`config.mk`:
```
export PLATFORM = ihp-sg13g2
export DESIGN_NAME = seq_divider_flat
export DESIGN_NICKNAME = d
export VERILOG_FILES = /design/src/rtl/seq_divider_if.sv /design/src/rtl/seq_divider.sv /design/src/flat_wrapper.sv
export SDC_FILE = /design/constraint.sdc
export NUM_CORES = 1
export LEC_CHECK = 0
export ABC_CLOCK_PERIOD_IN_PS = 3400
export BUFFER_PORTS_ARGS = -buffer_cell sg13g2_buf_2
export CAP_MARGIN = 20
export CORE_MARGIN = 24
export CORE_UTILIZATION = 45
export CTS_CLUSTER_SIZE = 4
export DETAILED_ROUTE_END_ITERATION = 8
export GPL_ROUTABILITY_DRIVEN = 1
export PLACE_DENSITY = 0.75
export SYNTH_ARGS = -nofsm -noshare
export SYNTH_HDL_FRONTEND = slang
export SYNTH_SLANG_ARGS = --single-unit
```
`constraint.sdc`:
```
create_clock -name clk -period 3.4 [get_ports clk]
set_input_delay 1.02 -clock clk [delete_from_list [all_inputs] [get_ports clk]]
set_output_delay 1.02 -clock clk [all_outputs]
set_load 0.03 [all_outputs]
```
`src/rtl/seq_divider_if.sv`:
```
// Start/busy/done handshake bundle for seq_divider: operand request in, registered result out.
interface seq_divider_if #(
  parameter int WIDTH = 8
);
  logic             start;
  logic [WIDTH-1:0] dividend;
  logic [WIDTH-1:0] divisor;
  logic             busy;
  logic             done;
  logic [WIDTH-1:0] quotient;
  logic [WIDTH-1:0] remainder;
  logic             div_by_zero;

  modport master (
    output start, dividend, divisor,
    input  busy, done, quotient, remainder, div_by_zero
  );

  modport slave (
    input  start, dividend, divisor,
    output busy, done, quotient, remainder, div_by_zero
  );
endinterface

```
`src/rtl/seq_divider.sv`:
```
// Multi-cycle restoring divider, one quotient bit per clock.
// Define SIGNED_DIV_EN for two's-complement operands (adds a one-cycle sign FIX state).
module seq_divider #(
  parameter int WIDTH = 8
) (
  input  logic        clk,
  input  logic        reset,
  seq_divider_if.slave bus
);

  localparam int CNT_W = (WIDTH > 1) ? $clog2(WIDTH) : 1;

`ifdef SIGNED_DIV_EN
  typedef enum logic [1:0] {IDLE, RUN, FIX, DONE} state_t;
`else
  typedef enum logic [1:0] {IDLE, RUN, DONE} state_t;
`endif

  state_t state, state_nxt;

  // The partial remainder is always below the divisor after each step,
  // so only WIDTH bits need storing; the extra bit lives in the subtract.
  logic [WIDTH-1:0] r_acc;
  logic [WIDTH-1:0] q_acc;
  logic [WIDTH-1:0] dsr;
  logic [CNT_W-1:0] count;

  logic [WIDTH-1:0] quotient_q;
  logic [WIDTH-1:0] remainder_q;
  logic             div_by_zero_q;

  logic [WIDTH:0]   rs;
  logic [WIDTH:0]   diff;
  logic [WIDTH-1:0] r_step;
  logic [WIDTH-1:0] q_step;

`ifdef SIGNED_DIV_EN
  logic sign_q;
  logic rem_neg;

  function automatic logic [WIDTH-1:0] neg2c(input logic [WIDTH-1:0] x);
    return ~x + 1'b1;
  endfunction

  // Magnitude of the most negative value is representable as unsigned.
  function automatic logic [WIDTH-1:0] mag(input logic [WIDTH-1:0] x);
    return x[WIDTH-1] ? neg2c(x) : x;
  endfunction
`endif

  assign rs   = {r_acc, q_acc[WIDTH-1]};
  assign diff = rs - {1'b0, dsr};

  always_comb begin
    if (!diff[WIDTH]) begin
      r_step = diff[WIDTH-1:0];
      q_step = {q_acc[WIDTH-2:0], 1'b1};
    end else begin
      r_step = rs[WIDTH-1:0];
      q_step = {q_acc[WIDTH-2:0], 1'b0};
    end
  end

  always_ff @(posedge clk or posedge reset) begin
    if (reset) state <= IDLE;
    else       state <= state_nxt;
  end

  always_comb begin
    state_nxt = state;
    bus.busy  = 1'b0;
    bus.done  = 1'b0;
    case (state)
      IDLE: begin
        if (bus.start) state_nxt = (bus.divisor == '0) ? DONE : RUN;
      end
      RUN: begin
        bus.busy = 1'b1;
`ifdef SIGNED_DIV_EN
        if (count == '0) state_nxt = FIX;
`else
        if (count == '0) state_nxt = DONE;
`endif
      end
`ifdef SIGNED_DIV_EN
      FIX: begin
        bus.busy  = 1'b1;
        state_nxt = DONE;
      end
`endif
      DONE: begin
        bus.done  = 1'b1;
        state_nxt = IDLE;
      end
      default: state_nxt = IDLE;
    endcase
  end

  // Result registers load on the edge that enters DONE, so they are valid
  // in the same cycle the done pulse is seen.
  always_ff @(posedge clk or posedge reset) begin
    if (reset) begin
      r_acc         <= '0;
      q_acc         <= '0;
      dsr           <= '0;
      count         <= '0;
      quotient_q    <= '0;
      remainder_q   <= '0;
      div_by_zero_q <= 1'b0;
`ifdef SIGNED_DIV_EN
      sign_q        <= 1'b0;
      rem_neg       <= 1'b0;
`endif
    end else begin
      case (state)
        IDLE: begin
          if (bus.start) begin
            if (bus.divisor == '0) begin
              quotient_q    <= '1;
              remainder_q   <= bus.dividend;
              div_by_zero_q <= 1'b1;
            end else begin
              r_acc <= '0;
              count <= CNT_W'(WIDTH - 1);
`ifdef SIGNED_DIV_EN
              q_acc   <= mag(bus.dividend);
              dsr     <= mag(bus.divisor);
              sign_q  <= bus.dividend[WIDTH-1] ^ bus.divisor[WIDTH-1];
              rem_neg <= bus.dividend[WIDTH-1];
`else
              q_acc <= bus.dividend;
              dsr   <= bus.divisor;
`endif
            end
          end
        end
        RUN: begin
          r_acc <= r_step;
          q_acc <= q_step;
          if (count != '0) begin
            count <= count - 1'b1;
          end else begin
`ifndef SIGNED_DIV_EN
            quotient_q    <= q_step;
            remainder_q   <= r_step;
            div_by_zero_q <= 1'b0;
`endif
          end
        end
`ifdef SIGNED_DIV_EN
        FIX: begin
          quotient_q    <= sign_q  ? neg2c(q_acc) : q_acc;
          remainder_q   <= rem_neg ? neg2c(r_acc) : r_acc;
          div_by_zero_q <= 1'b0;
        end
`endif
        default: ;
      endcase
    end
  end

  assign bus.quotient    = quotient_q;
  assign bus.remainder   = remainder_q;
  assign bus.div_by_zero = div_by_zero_q;

endmodule
```
`src/flat_wrapper.sv`:
```
// flat-port wrapper written by rule: the top's interface ports become plain ports
module seq_divider_flat 
#(
  parameter int WIDTH = 8
)
  (clk, reset, bus_start, bus_dividend, bus_divisor, bus_busy, bus_done, bus_quotient, bus_remainder, bus_div_by_zero);
  seq_divider_if #(.WIDTH(WIDTH)) bus_i ();
  input  logic clk;
  input  logic reset;
  input wire logic [$bits(bus_i.start)-1:0] bus_start;
  input wire logic [$bits(bus_i.dividend)-1:0] bus_dividend;
  input wire logic [$bits(bus_i.divisor)-1:0] bus_divisor;
  output wire logic [$bits(bus_i.busy)-1:0] bus_busy;
  output wire logic [$bits(bus_i.done)-1:0] bus_done;
  output wire logic [$bits(bus_i.quotient)-1:0] bus_quotient;
  output wire logic [$bits(bus_i.remainder)-1:0] bus_remainder;
  output wire logic [$bits(bus_i.div_by_zero)-1:0] bus_div_by_zero;
  assign bus_i.start = bus_start;
  assign bus_i.dividend = bus_dividend;
  assign bus_i.divisor = bus_divisor;
  assign bus_busy = bus_i.busy;
  assign bus_done = bus_i.done;
  assign bus_quotient = bus_i.quotient;
  assign bus_remainder = bus_i.remainder;
  assign bus_div_by_zero = bus_i.div_by_zero;
  seq_divider #(.WIDTH(WIDTH)) u_core (.clk(clk), .reset(reset), .bus(bus_i));
endmodule
```
After elaboration in Yosys (flattened, before gate mapping)
Cells that the tools add are included. W data, S select, Z words.

Register bits: 46. Input bits: 19. Output and inout port bits: 19. Word-level logic and storage cells: 59.

$add $sub $neg: 2. Equal/unequal tests: 8. Multiplexer cells: 30. Bitwise logic cells: 1. Reductions and logical operators: 10.

Operator list (number): $mux W8 (11); $pmux W8 S2 (4); $mux W3 (3); $sub A9 B8 Y9 (1); $logic_not A8 Y1 (1); $reduce_and A4 Y1 (2); $mux W1 (6); $mux W2 (3); $ne A2 B1 Y1 const B (3); $ne A2 B2 Y1 const B (3); $pmux W3 S2 (1); $reduce_and A3 Y1 (2); $pmux W2 S2 (1); $logic_not A3 Y1 (1); $reduce_bool A3 Y1 (1); $sub A3 B1 Y3 const B (1); $eq A2 B1 Y1 const B (1); $eq A2 B2 Y1 const B (1); $logic_not A2 Y1 (1); $pmux W1 S2 (1); $reduce_and A2 Y1 (1); $reduce_bool A2 Y1 (1); $not A1 Y1 (1).

Depth between registers and ports, before layout
Gate-level depths: netlist of the first run.

Depth in word-level cells: 4. Depth in mapped cells: 10. Mapped depth without buffers: 9.

Worst setup path before layout of the first run
No wires, ideal clock.

Path type: input to register. From: input port bus_divisor[7]. To: register u_core.remainder_q[7] (netlist: u_core.bus.remainder[7]). Library setup time: 0.132 ns. Arrival: 1.927 ns. Required time: 3.268 ns. Setup slack: 1.341 ns. Stages on the path: 7. Path buffers: 2. Cells stage by stage: nor4_1 -> nand4_1 -> a21oi_1 -> buf_1 -> buf_1 -> a21oi_1 -> o21ai_1.

Word-level cells in the longest chain between the ends: 3.

RTL lines: start, declared (line flat_wrapper.sv:12) `input wire logic [$bits(bus_i.divisor)-1:0] bus_divisor;`; $logic_not A8 Y1 (line seq_divider.sv:118) `if (bus.divisor == '0) begin`; $ne A2 B1 Y1 (no source line); $reduce_and A4 Y1 (no source line); end signal, assigned (line seq_divider.sv:120) `remainder_q <= bus.dividend;`; end signal, assigned (line seq_divider.sv:145) `remainder_q <= r_step;`; end, declared (line seq_divider.sv:29) `logic [WIDTH-1:0] remainder_q;`.

No other way between the ends. A chain may end at the register's enable or synchronous reset.

Final worst setup path of the first run
From: input port bus_divisor[7]. To: register u_core.quotient_q[7] (netlist: u_core.bus.quotient[7]).

Word-level cells in the longest chain between the ends: 3.

RTL lines: $logic_not A8 Y1 (line seq_divider.sv:118); $ne A2 B1 Y1 (no source line); $reduce_and A4 Y1 (no source line); end signal, assigned (line seq_divider.sv:144) `quotient_q <= q_step;`; end, declared (line seq_divider.sv:28) `logic [WIDTH-1:0] quotient_q;`.

No other way between the ends.

==> results of run 1 <==
-- cell families (layout without fill, tap and decap cells) --
| group | Yosys count | count (layout) |
|---|---|---|
| and+or+nand+nor | 114 | 114 |
| AOI/OAI and AO/OA | 71 | 71 |
| DFF | 46 | 46 |
| buffers and inverters | 31 | 88 |
| xor gates and xnor gates | 15 | 15 |
| muxes | 13 | 13 |
-- power by group through the flow --
| stage | logic, mW | registers, mW | clock network (mW) |
|---|---|---|---|
| finish | 1.03 | 1.22 | 0.213 |
| global route | 1.15 | 1.25 | 0.238 |
| CTS | 1.03 | 1.22 | 0.218 |
| detailed placement | 1.03 | 1.23 | 0 |
| global placement | 1.01 | 1.23 | 0 |
| floorplan | 0.738 | 1.27 | 0 |
-- state kept, by name, summed over array words and instances (netlist names) --
| register | flops |
|---|---|
| u_core.count | 3 |
| u_core.bus.div_by_zero | 1 |
| u_core.r_acc | 8 |
| u_core.q_acc | 8 |
| u_core.dsr | 8 |
| u_core.bus.quotient | 8 |
| u_core.state | 2 |
| u_core.bus.remainder | 8 |
-- final cells by class --
type,count,area [sq um]
multi-input combinational,213,2150
timing repair buffer,60,503
clock inverter,2,10.9
clock buffer,9,131
inverter,17,92.5
sequential,46,2250
fill,591,4810
-- layout by cell type, fill, tap and decap left out, types with 10 or more instances in the layout --
cell type,netlist,routed
a21oi_1,20,20
buf_1,11,23
buf_2,2,37
dfrbpq_1,46,46
inv_1,17,19
mux2_1,12,12
nand2_1,28,28
nand2b_1,10,10
nand3_1,18,18
nor2b_1,14,14
o21ai_1,43,43
-- tightest hold or removal path, cell delays in order, from the launching register on --
cell and delay (ps):
dfrbpq_1 180, inv_1 30, o21ai_1 50
-- final timing paths --
check	startpoint	end	slack (ps)
max	bus_divisor[7]	u_core.bus.quotient[7]	1120
min	u_core.bus.quotient[7]	u_core.bus.quotient[7]	300
max reg2reg	u_core.dsr[0]	u_core.r_acc[4]	1480
min reg2reg	u_core.bus.quotient[7]	u_core.bus.quotient[7]	300
max in group asynchronous	reset	u_core.state[0]	1790
min in group asynchronous	reset	u_core.dsr[0]	1160
-- through the flow --
step	worst slack (ps)	hold slack, ps	power (mW)
floorplan	1340	275	2.01
global placement	956	290	2.23
detailed placement	912	291	2.26
CTS	1150	304	2.47
global route	1020	317	2.63
finish	1120	301	2.46
-- layer usage --
layer / vias to the layer above / track usage / wire [um]
Metal2: 966 / 0.131 / 4290
Metal5: - / 0 / 0
Metal3: 30 / 0.0907 / 4100
Metal4: 0 / 0 / 168
Metal1: 1149 / - / -
==> summary.txt, run 1 <==
Logic synthesis
  • Leading area contributor after synthesis: dfrbpq_1
  • Netlist cell types: 29
  • Synth Flop Type: dfrbpq_1
  • Most frequent cells after synthesis: 46 x dfrbpq_1, 43 x o21ai_1, 28 x nand2_1
  • Synthesized area: 4620 sq um
  • Avg Inst Size Synth: 15.9 sq um
  • Synth warnings: 1
  • Multiplexer area fraction after synthesis: 0.0514
  • Simple-gate portion of the synthesized area: 0.221
  • Area share of the largest cell type after synthesis: 0.488
  • Cells after Synth: 290
  • Largest family of logic cells by synthesized area: simple AND/OR/NAND/NOR gates
  • Complex-gate fraction of the synthesized area: 0.146
  • Post-synthesis xor/xnor area fraction: 0.0471
  • Register area share after synthesis: 0.488
  • Register bit total from synthesis: 46
  • Synthesized Nets: 309
  • Top-count cell post-synth: dfrbpq_1
  • Synth top area cells: dfrbpq_1 49%, o21ai_1 8.4%, mux2_1 4.7%, nand2_1 4.4%, a21oi_1 3.9%

Timing
  • Clock skew: 5.99 ps
  • Sum of negative setup slack: 0 ps
  • Count of final hold-check violations: 0
  • Final setup viols: 0
  • RSZ-0062 raised after global routing: no
  • Period utilisation layout: 0.671
  • Slew @ Worst Pin: 385 ps
  • Max-fanout violation count: 0
  • Fin. max-slew vios: 0
  • Max Freq: 438 MHz
  • Post-route minimum period: 2280 ps
  • Worst rel slew slack: 0.846

Status
  • Status: finished clean

Critical path
  • Crit. End Element: flip-flop
  • Crit-path cells: buf_2 -> nor4_1 -> nand4_1 -> a21oi_1 -> buf_1 -> buf_1 -> buf_1 -> o21ai_1 -> o21ai_1
  • Crit Path Max Fanout: 8
  • Critical Path RT: 3500 ps
  • Most used cell, CP: buf_1
  • Worst-case reg-to-reg path depth: 9
  • Worst path slowest cell: a21oi_1
  • Kind of start point of the critical path: primary input
  • Worst Path Arrival: 2380 ps
  • CP Class: in -> reg
  • CP Depth: 9
  • CP delay by family, top: buffers and inverters
  • Crit path largest cell delay: 240 ps
  • Critical path buffers and inverters: 4

Floorplan
  • Initial Util: 0.464
  • Core ar.: 9950 sq um
  • # IOs: 38
  • Die Y: 149 um
  • Rows: 26
  • # Taps: 0
  • Die width: 149 um
  • Die area: 22300 sq um

Routing
  • ANT nets after route: 0
  • Vias per std cell: 6.18
  • 1st-pass router iterations: 4
  • Wirelength per Cell: 24.7 um
  • DRT iter0 DRCs: 103
  • Vias: 2145
  • Residual DRC: 0
  • Routed wire length: 8.56 mm

Clock tree
  • Skew-Pair Late Insertion Delay: 230 ps
  • Sinks on Clock Net: 46
  • Number of hold buffers added after cts: 0
  • CTS resizes: 0
  • Post-CTS Setup Inserts: 0
  • CTS tree: done
  • H-tree Lvls: 3
  • Clock transition at path regs: 40 ps
  • Max Root-Sink Buffers: 2
  • Root Driver: buf_4
  • Cts bufs inserted: 9

Global routing
  • First-pass GRT wire length: 13.6 mm
  • Number of global-route vias before repair: 2227
  • Initial antenna violation count: 0
  • Grt ovf: 0
  • Largest net degree at the start of global routing: 9
  • Gr usage total: 0.0544

Hold path
  • Hold crit path type: reg -> reg
  • Hold depth: 2

Placed design
  • RD Place Congestion: 0.495
  • Placed cells: 336
  • Port Buffers: 37
  • Detail Placement HPWL: 6.86 mm
  • Placed cell areas: 5000 sq um

Final layout
  • ANT cells: 0
  • Fin cells: 347
  • Final nets: 366
  • Post-route cell area: 5140 sq um
  • Share of cells above drive strength 1: 0.147
  • Post-layout util: 0.517
  • Area delta synth->final: 11.3%

Pwr
  • Switching portion of total power: 0.341
  • Gate power share: 0.417
  • Clock Power Share: 0.087
  • Internal: 1.62 mW
  • Power Dens Cells: 479 nW/um^2
  • Sequential share of power: 0.496
  • Leakage Power: 319 nW
  • Sw Pwr: 0.838 mW
  • Peak VDD IR: 6.05 mV

Flow run
  • Max-Cap Viols: 0
No activity file was read; power rests on OpenSTA's default activity.
==> run 2: changes to the inputs <==
- ABC_CLOCK_PERIOD_IN_PS: 3400 -> 2100
- clock period: 3.4 -> 2.1 ns (I/O delays scaled with it)
==> summary.txt, run 2 (synthesized netlist as in run 1, its figures left out) <==
Status
  • Status: finished clean

Routing
  • Metal3 routed WL: 4.21 mm
  • Residual DRC: 0
  • Metal2 Routed Length: 4.43 mm
  • Vias per std cell: 6.24
  • Routed wire length: 8.86 mm
  • Vias: 2209
  • ANT nets after route: 0
  • DRT iter0 DRCs: 128
  • 1st-pass router iterations: 4
  • Wirelength per Cell: 25.0 um
  • Routed Metal4 length: 218 um

Timing
  • Fin. max-slew vios: 0
  • RSZ-0062 raised after global routing: no
  • Final setup viols: 0
  • Post-route minimum period: 1780 ps
  • Worst rel slew slack: 0.858
  • Period utilisation layout: 0.847
  • Slew @ Worst Pin: 356 ps
  • Worst hold slack: 304 ps
  • Sum of negative setup slack: 0 ps
  • Max Freq: 562 MHz
  • Clock skew: 3.86 ps
  • Count of final hold-check violations: 0
  • Max-fanout violation count: 0

Critical path
  • Worst Path Arrival: 1880 ps
  • CP Class: reg -> reg
  • Most used cell, CP: nand3_1
  • Worst reg2reg startpoint: u_core.dsr[0]
  • R2R setup slack: 320 ps
  • Crit-path cells: nor2b_2 -> a221oi_1 -> a21o_2 -> nand3_1 -> nand3_1 -> o21ai_1 -> buf_2 -> buf_1 -> nand3_1 -> xor2_1 -> o21ai_1
  • Kind of start point of the critical path: flip-flop
  • Worst-case reg-to-reg path depth: 11
  • Critical Path RT: 2200 ps
  • Worst path slowest cell: nand3_1
  • R2r endpoint: u_core.r_acc[0]
  • Crit. End Element: flip-flop
  • Crit path largest cell delay: 220 ps
  • Crit Path Max Fanout: 7

Floorplan
  • Die width: 149 um
  • Core ar.: 9950 sq um
  • # Taps: 0
  • Initial Util: 0.464
  • Die area: 22300 sq um
  • # IOs: 38
  • Die Y: 149 um
  • Rows: 26

Final layout
  • Post-layout util: 0.523
  • Final nets: 373
  • ANT cells: 0
  • Layout fillers: 589
  • Most frequent cells in the layout: 46 x dfrbpq_1, 43 x o21ai_1, 41 x buf_2, 28 x nand2_1, 26 x buf_1
  • Most common cell after layout, fill and taps aside: dfrbpq_1
  • Area delta synth->final: 12.6%
  • Share of cells above drive strength 1: 0.155

Global routing
  • First-pass GRT wire length: 14.6 mm
  • Initial antenna violation count: 0
  • Gr usage total: 0.0575
  • Grt ovf: 0
  • Largest net degree at the start of global routing: 9
  • Number of global-route vias before repair: 2350

Pwr
  • Leakage Power: 318 nW
  • Power Dens Cells: 773 nW/um^2
  • Peak VDD IR: 13.2 mV

Clock tree
  • Number of hold buffers added after cts: 0
  • Cts bufs inserted: 9
  • Max Root-Sink Buffers: 2
  • Clock transition at path regs: 40 ps
  • Root Driver: buf_4
  • CTS tree: done
  • H-tree Lvls: 3
  • CTS resizes: 0
  • Sinks on Clock Net: 46
  • Post-CTS Setup Inserts: 0
  • Skew-Pair Late Insertion Delay: 230 ps

Placed design
  • Port Buffers: 37
  • Detail Placement HPWL: 7.16 mm
  • RD Place Congestion: 0.502

Hold path
  • Hold crit path type: reg -> reg
  • Hold Crit Endpoint: u_core.bus.quotient[6]
  • Hold Crit Start: u_core.bus.quotient[6]
  • Hold depth: 2

Flow run
  • Max-Cap Viols: 0
run 2: worst max-delay path by stage:
stage	startpoint	end	cells after the start
2_1_floorplan	bus_divisor[7]	u_core.bus.remainder[7]	7
3_3_place_gp	bus_divisor[7]	u_core.bus.remainder[1]	9
3_5_place_dp	bus_divisor[7]	u_core.bus.remainder[0]	9
4_1_cts	u_core.dsr[0]	u_core.r_acc[1]	9
5_1_grt	u_core.dsr[0]	u_core.bus.remainder[0]	11
6_report	u_core.dsr[0]	u_core.r_acc[0]	11
run 2: worst max-delay path, delay by kind of cell (launching register included):
family	cells	cell delay, ps
and+or+nand+nor	4	510
xor gates and xnor gates	1	140
buffers and inverters	2	250
DFF	1	210
AOI/OAI and AO/OA	4	550
run 2: layout make-up:
| cell class | count | area (sq um) | area share |
|---|---|---|---|
| timing repair buffer | 67 | 561 | 0.108 |
| clock buffer | 9 | 131 | 0.0251 |
| sequential | 46 | 2250 | 0.433 |
| clock inverter | 2 | 10.9 | 0.00209 |
| multi-input combinational | 213 | 2150 | 0.414 |
| inverter | 17 | 92.5 | 0.0178 |
run 2: per-stage QoR:
stage	total power, mW	std cells	area (sq um)	worst slack, ps
after floorplan	3.25	290	4620	431
after detailed placement	3.68	341	5040	138
after global routing	4.31	354	5200	113
after CTS	4.03	352	5190	173
after global placement	3.63	341	5040	157
final	4.02	354	5200	321
run 2: layer usage:
layer	share of wire	track usage	vias to the layer above
Metal5	0	0	-
Metal4	0.025	0	0
Metal3	0.48	0.0990	44
Metal2	0.50	0.135	1000
Metal1	-	-	1165
run 2: report_power, final:
group	total, mW	switching [mW]	internal (mW)
clock	0.342	0.181	0.160
combinational	1.70	0.971	0.730
sequential	1.98	0.234	1.75
==> run 3: changes to the inputs <==
- ABC_CLOCK_PERIOD_IN_PS: 2100 -> 1600
- PLACE_DENSITY: 0.75 -> 0.78
- clock period: 2.1 -> 1.6 ns (I/O delays scaled with it)
==> summary.txt, run 3 (synthesized netlist as in run 1, its figures left out) <==
Global routing
  • Grt ovf: 0
  • Number of global-route vias before repair: 2306
  • Initial antenna violation count: 0
  • Largest net degree at the start of global routing: 9
  • First-pass GRT wire length: 14.5 mm
  • Gr usage total: 0.0577

Routing
  • Vias per std cell: 6.15
  • DRT iter0 DRCs: 158
  • Routed Metal4 length: 366 um
  • 1st-pass router iterations: 4
  • Vias: 2350
  • Metal3 routed WL: 4.34 mm
  • Routed wire length: 9.29 mm
  • Residual DRC: 0
  • ANT nets after route: 0
  • Wirelength per Cell: 24.3 um
  • Metal2 Routed Length: 4.58 mm

Clock tree
  • CTS tree: done
  • Clock transition at path regs: 50 ps
  • Root Driver: buf_4
  • Skew-Pair Late Insertion Delay: 230 ps
  • H-tree Lvls: 3
  • Number of hold buffers added after cts: 0
  • Cts bufs inserted: 9
  • Max Root-Sink Buffers: 2
  • Sinks on Clock Net: 46

Hold path
  • Hold depth: 2
  • Hold crit path type: reg -> reg
  • Hold Crit Endpoint: u_core.bus.quotient[2]
  • Hold Crit Start: u_core.bus.quotient[2]

Critical path
  • CP delay by family, top: simple AND/OR/NAND/NOR gates
  • Worst-case reg-to-reg path depth: 10
  • CP Class: reg -> reg
  • Crit Path Max Fanout: 8
  • Critical path buffers and inverters: 1
  • Critical Path RT: 1700 ps
  • Worst Path Arrival: 1730 ps
  • Worst reg2reg startpoint: u_core.dsr[1]
  • Crit-path cells: nand2b_1 -> a221oi_1 -> a21o_2 -> a22oi_1 -> nor4_2 -> or3_2 -> buf_1 -> nand3_1 -> xnor2_1 -> o21ai_1
  • R2R setup slack: -40 ps
  • Crit. End Element: flip-flop
  • Crit path largest cell delay: 200 ps
  • R2r endpoint: u_core.r_acc[2]
  • Worst path slowest cell: dfrbpq_2
  • Kind of start point of the critical path: flip-flop

Timing
  • Max Freq: 611 MHz
  • Clock skew: 6.49 ps
  • Count of final hold-check violations: 0
  • Final WS setup: -36.1 ps
  • Final setup viols: 1
  • Sum of negative setup slack: -36.1 ps
  • Period utilisation layout: 1.02
  • RSZ-0062 raised after global routing: yes
  • Post-route minimum period: 1640 ps
  • Slew @ Worst Pin: 288 ps
  • Worst rel slew slack: 0.885
  • Fin. max-slew vios: 0
  • Max-fanout violation count: 0

Placed design
  • Detail Placement HPWL: 7.33 mm
  • Placed cell areas: 5300 sq um
  • RD Place Congestion: 0.505
  • Port Buffers: 37

Floorplan
  • Die width: 149 um
  • # Taps: 0
  • Rows: 26
  • Die area: 22300 sq um
  • Die Y: 149 um
  • # IOs: 38
  • Initial Util: 0.464
  • Core ar.: 9950 sq um

Pwr
  • Gate power share: 0.447
  • Sw Pwr: 1.89 mW
  • Final Total Pwr: 5.52 mW
  • Power Dens Cells: 1000 nW/um^2
  • Peak VDD IR: 8.95 mV
  • Switching portion of total power: 0.343
  • Internal: 3.63 mW
  • Leakage Power: 307 nW
  • Sequential share of power: 0.468
  • Clock Power Share: 0.085

Final layout
  • Share of cells above drive strength 1: 0.188
  • Layout fillers: 555
  • Register area: 2260 sq um
  • Post-route cell area: 5520 sq um
  • Area of the multi-input gates: 2160 sq um
  • ANT cells: 0
  • Post-layout util: 0.555
  • Final nets: 401
  • Most common cell after layout, fill and taps aside: buf_2
  • Area delta synth->final: 19.5%
  • Most frequent cells in the layout: 46 x buf_2, 43 x o21ai_1, 42 x buf_1, 42 x dfrbpq_1, 28 x nand2_1

Status
  • Status: finished, violations left
  • Failing checks: setup timing

Flow run
  • Max-Cap Viols: 0
run 3: changes by cell type in the layout (fill, tap and decap cells not counted), sizes merged:
| cell | previous run | this run |
|---|---|---|
| buf | 76 | 104 |
run 3: stage by stage:
stage | setup WS, ps | hold slack (ps) | cells
2_1_floorplan | 80.9 | 275 | 290
3_3_place_gp | -81.2 | 288 | 362
3_5_place_dp | -95.5 | 289 | 362
4_1_cts | 1.25 | 303 | 377
5_1_grt | -157 | 314 | 382
6_report | -36.1 | 300 | 382
run 3: final cells by class:
| cell class | instances | area share |
|---|---|---|
| multi-input cells | 213 | 0.391 |
| repair buffers | 95 | 0.157 |
| clock buffers | 9 | 0.0237 |
| flip-flops and latches | 46 | 0.409 |
| inverters | 17 | 0.0168 |
| clock inverters | 2 | 0.00197 |
run 3: timing repair:
item,CTS,global route
setup buffers,4,5
gates resized for setup,1,8
cloned,0,0
pin swaps,6,18
hold endpoints to repair,0,0
endpoints found under the setup margin,8,17
run 3: worst max-delay path by stage:
stage / to / start / slack (ps) / cells past startpoint
global placement: u_core.bus.remainder[5] / bus_divisor[7] / -80 / 7
finish: u_core.r_acc[2] / u_core.dsr[1] / -40 / 10
CTS: u_core.r_acc[1] / u_core.r_acc[3] / 1 / 10
detailed placement: u_core.bus.remainder[3] / bus_divisor[7] / -100 / 8
global route: u_core.r_acc[2] / u_core.dsr[0] / -160 / 11
floorplan: u_core.bus.remainder[7] / bus_divisor[7] / 80 / 7
run 3: power by group through the flow:
stage	Clock (mW)	Sequential [mW]	Combinational, mW
floorplan	0	2.69	1.57
global placement	0	2.58	2.31
detailed placement	0	2.60	2.37
CTS	0.477	2.58	2.42
global route	0.528	2.64	2.72
finish	0.467	2.59	2.47
run 3: tightest hold or removal path, stage by stage, from the launching register on:
cell      delay (ps)
dfrbpq_1         180
inv_1             30
o21ai_1           60
run 3: metal layers:
metal / part of all wire / track usage
Metal3: 0.47 / 0.0934
Metal5: 0 / 0
Metal4: 0.039 / 0.000833
Metal2: 0.49 / 0.142
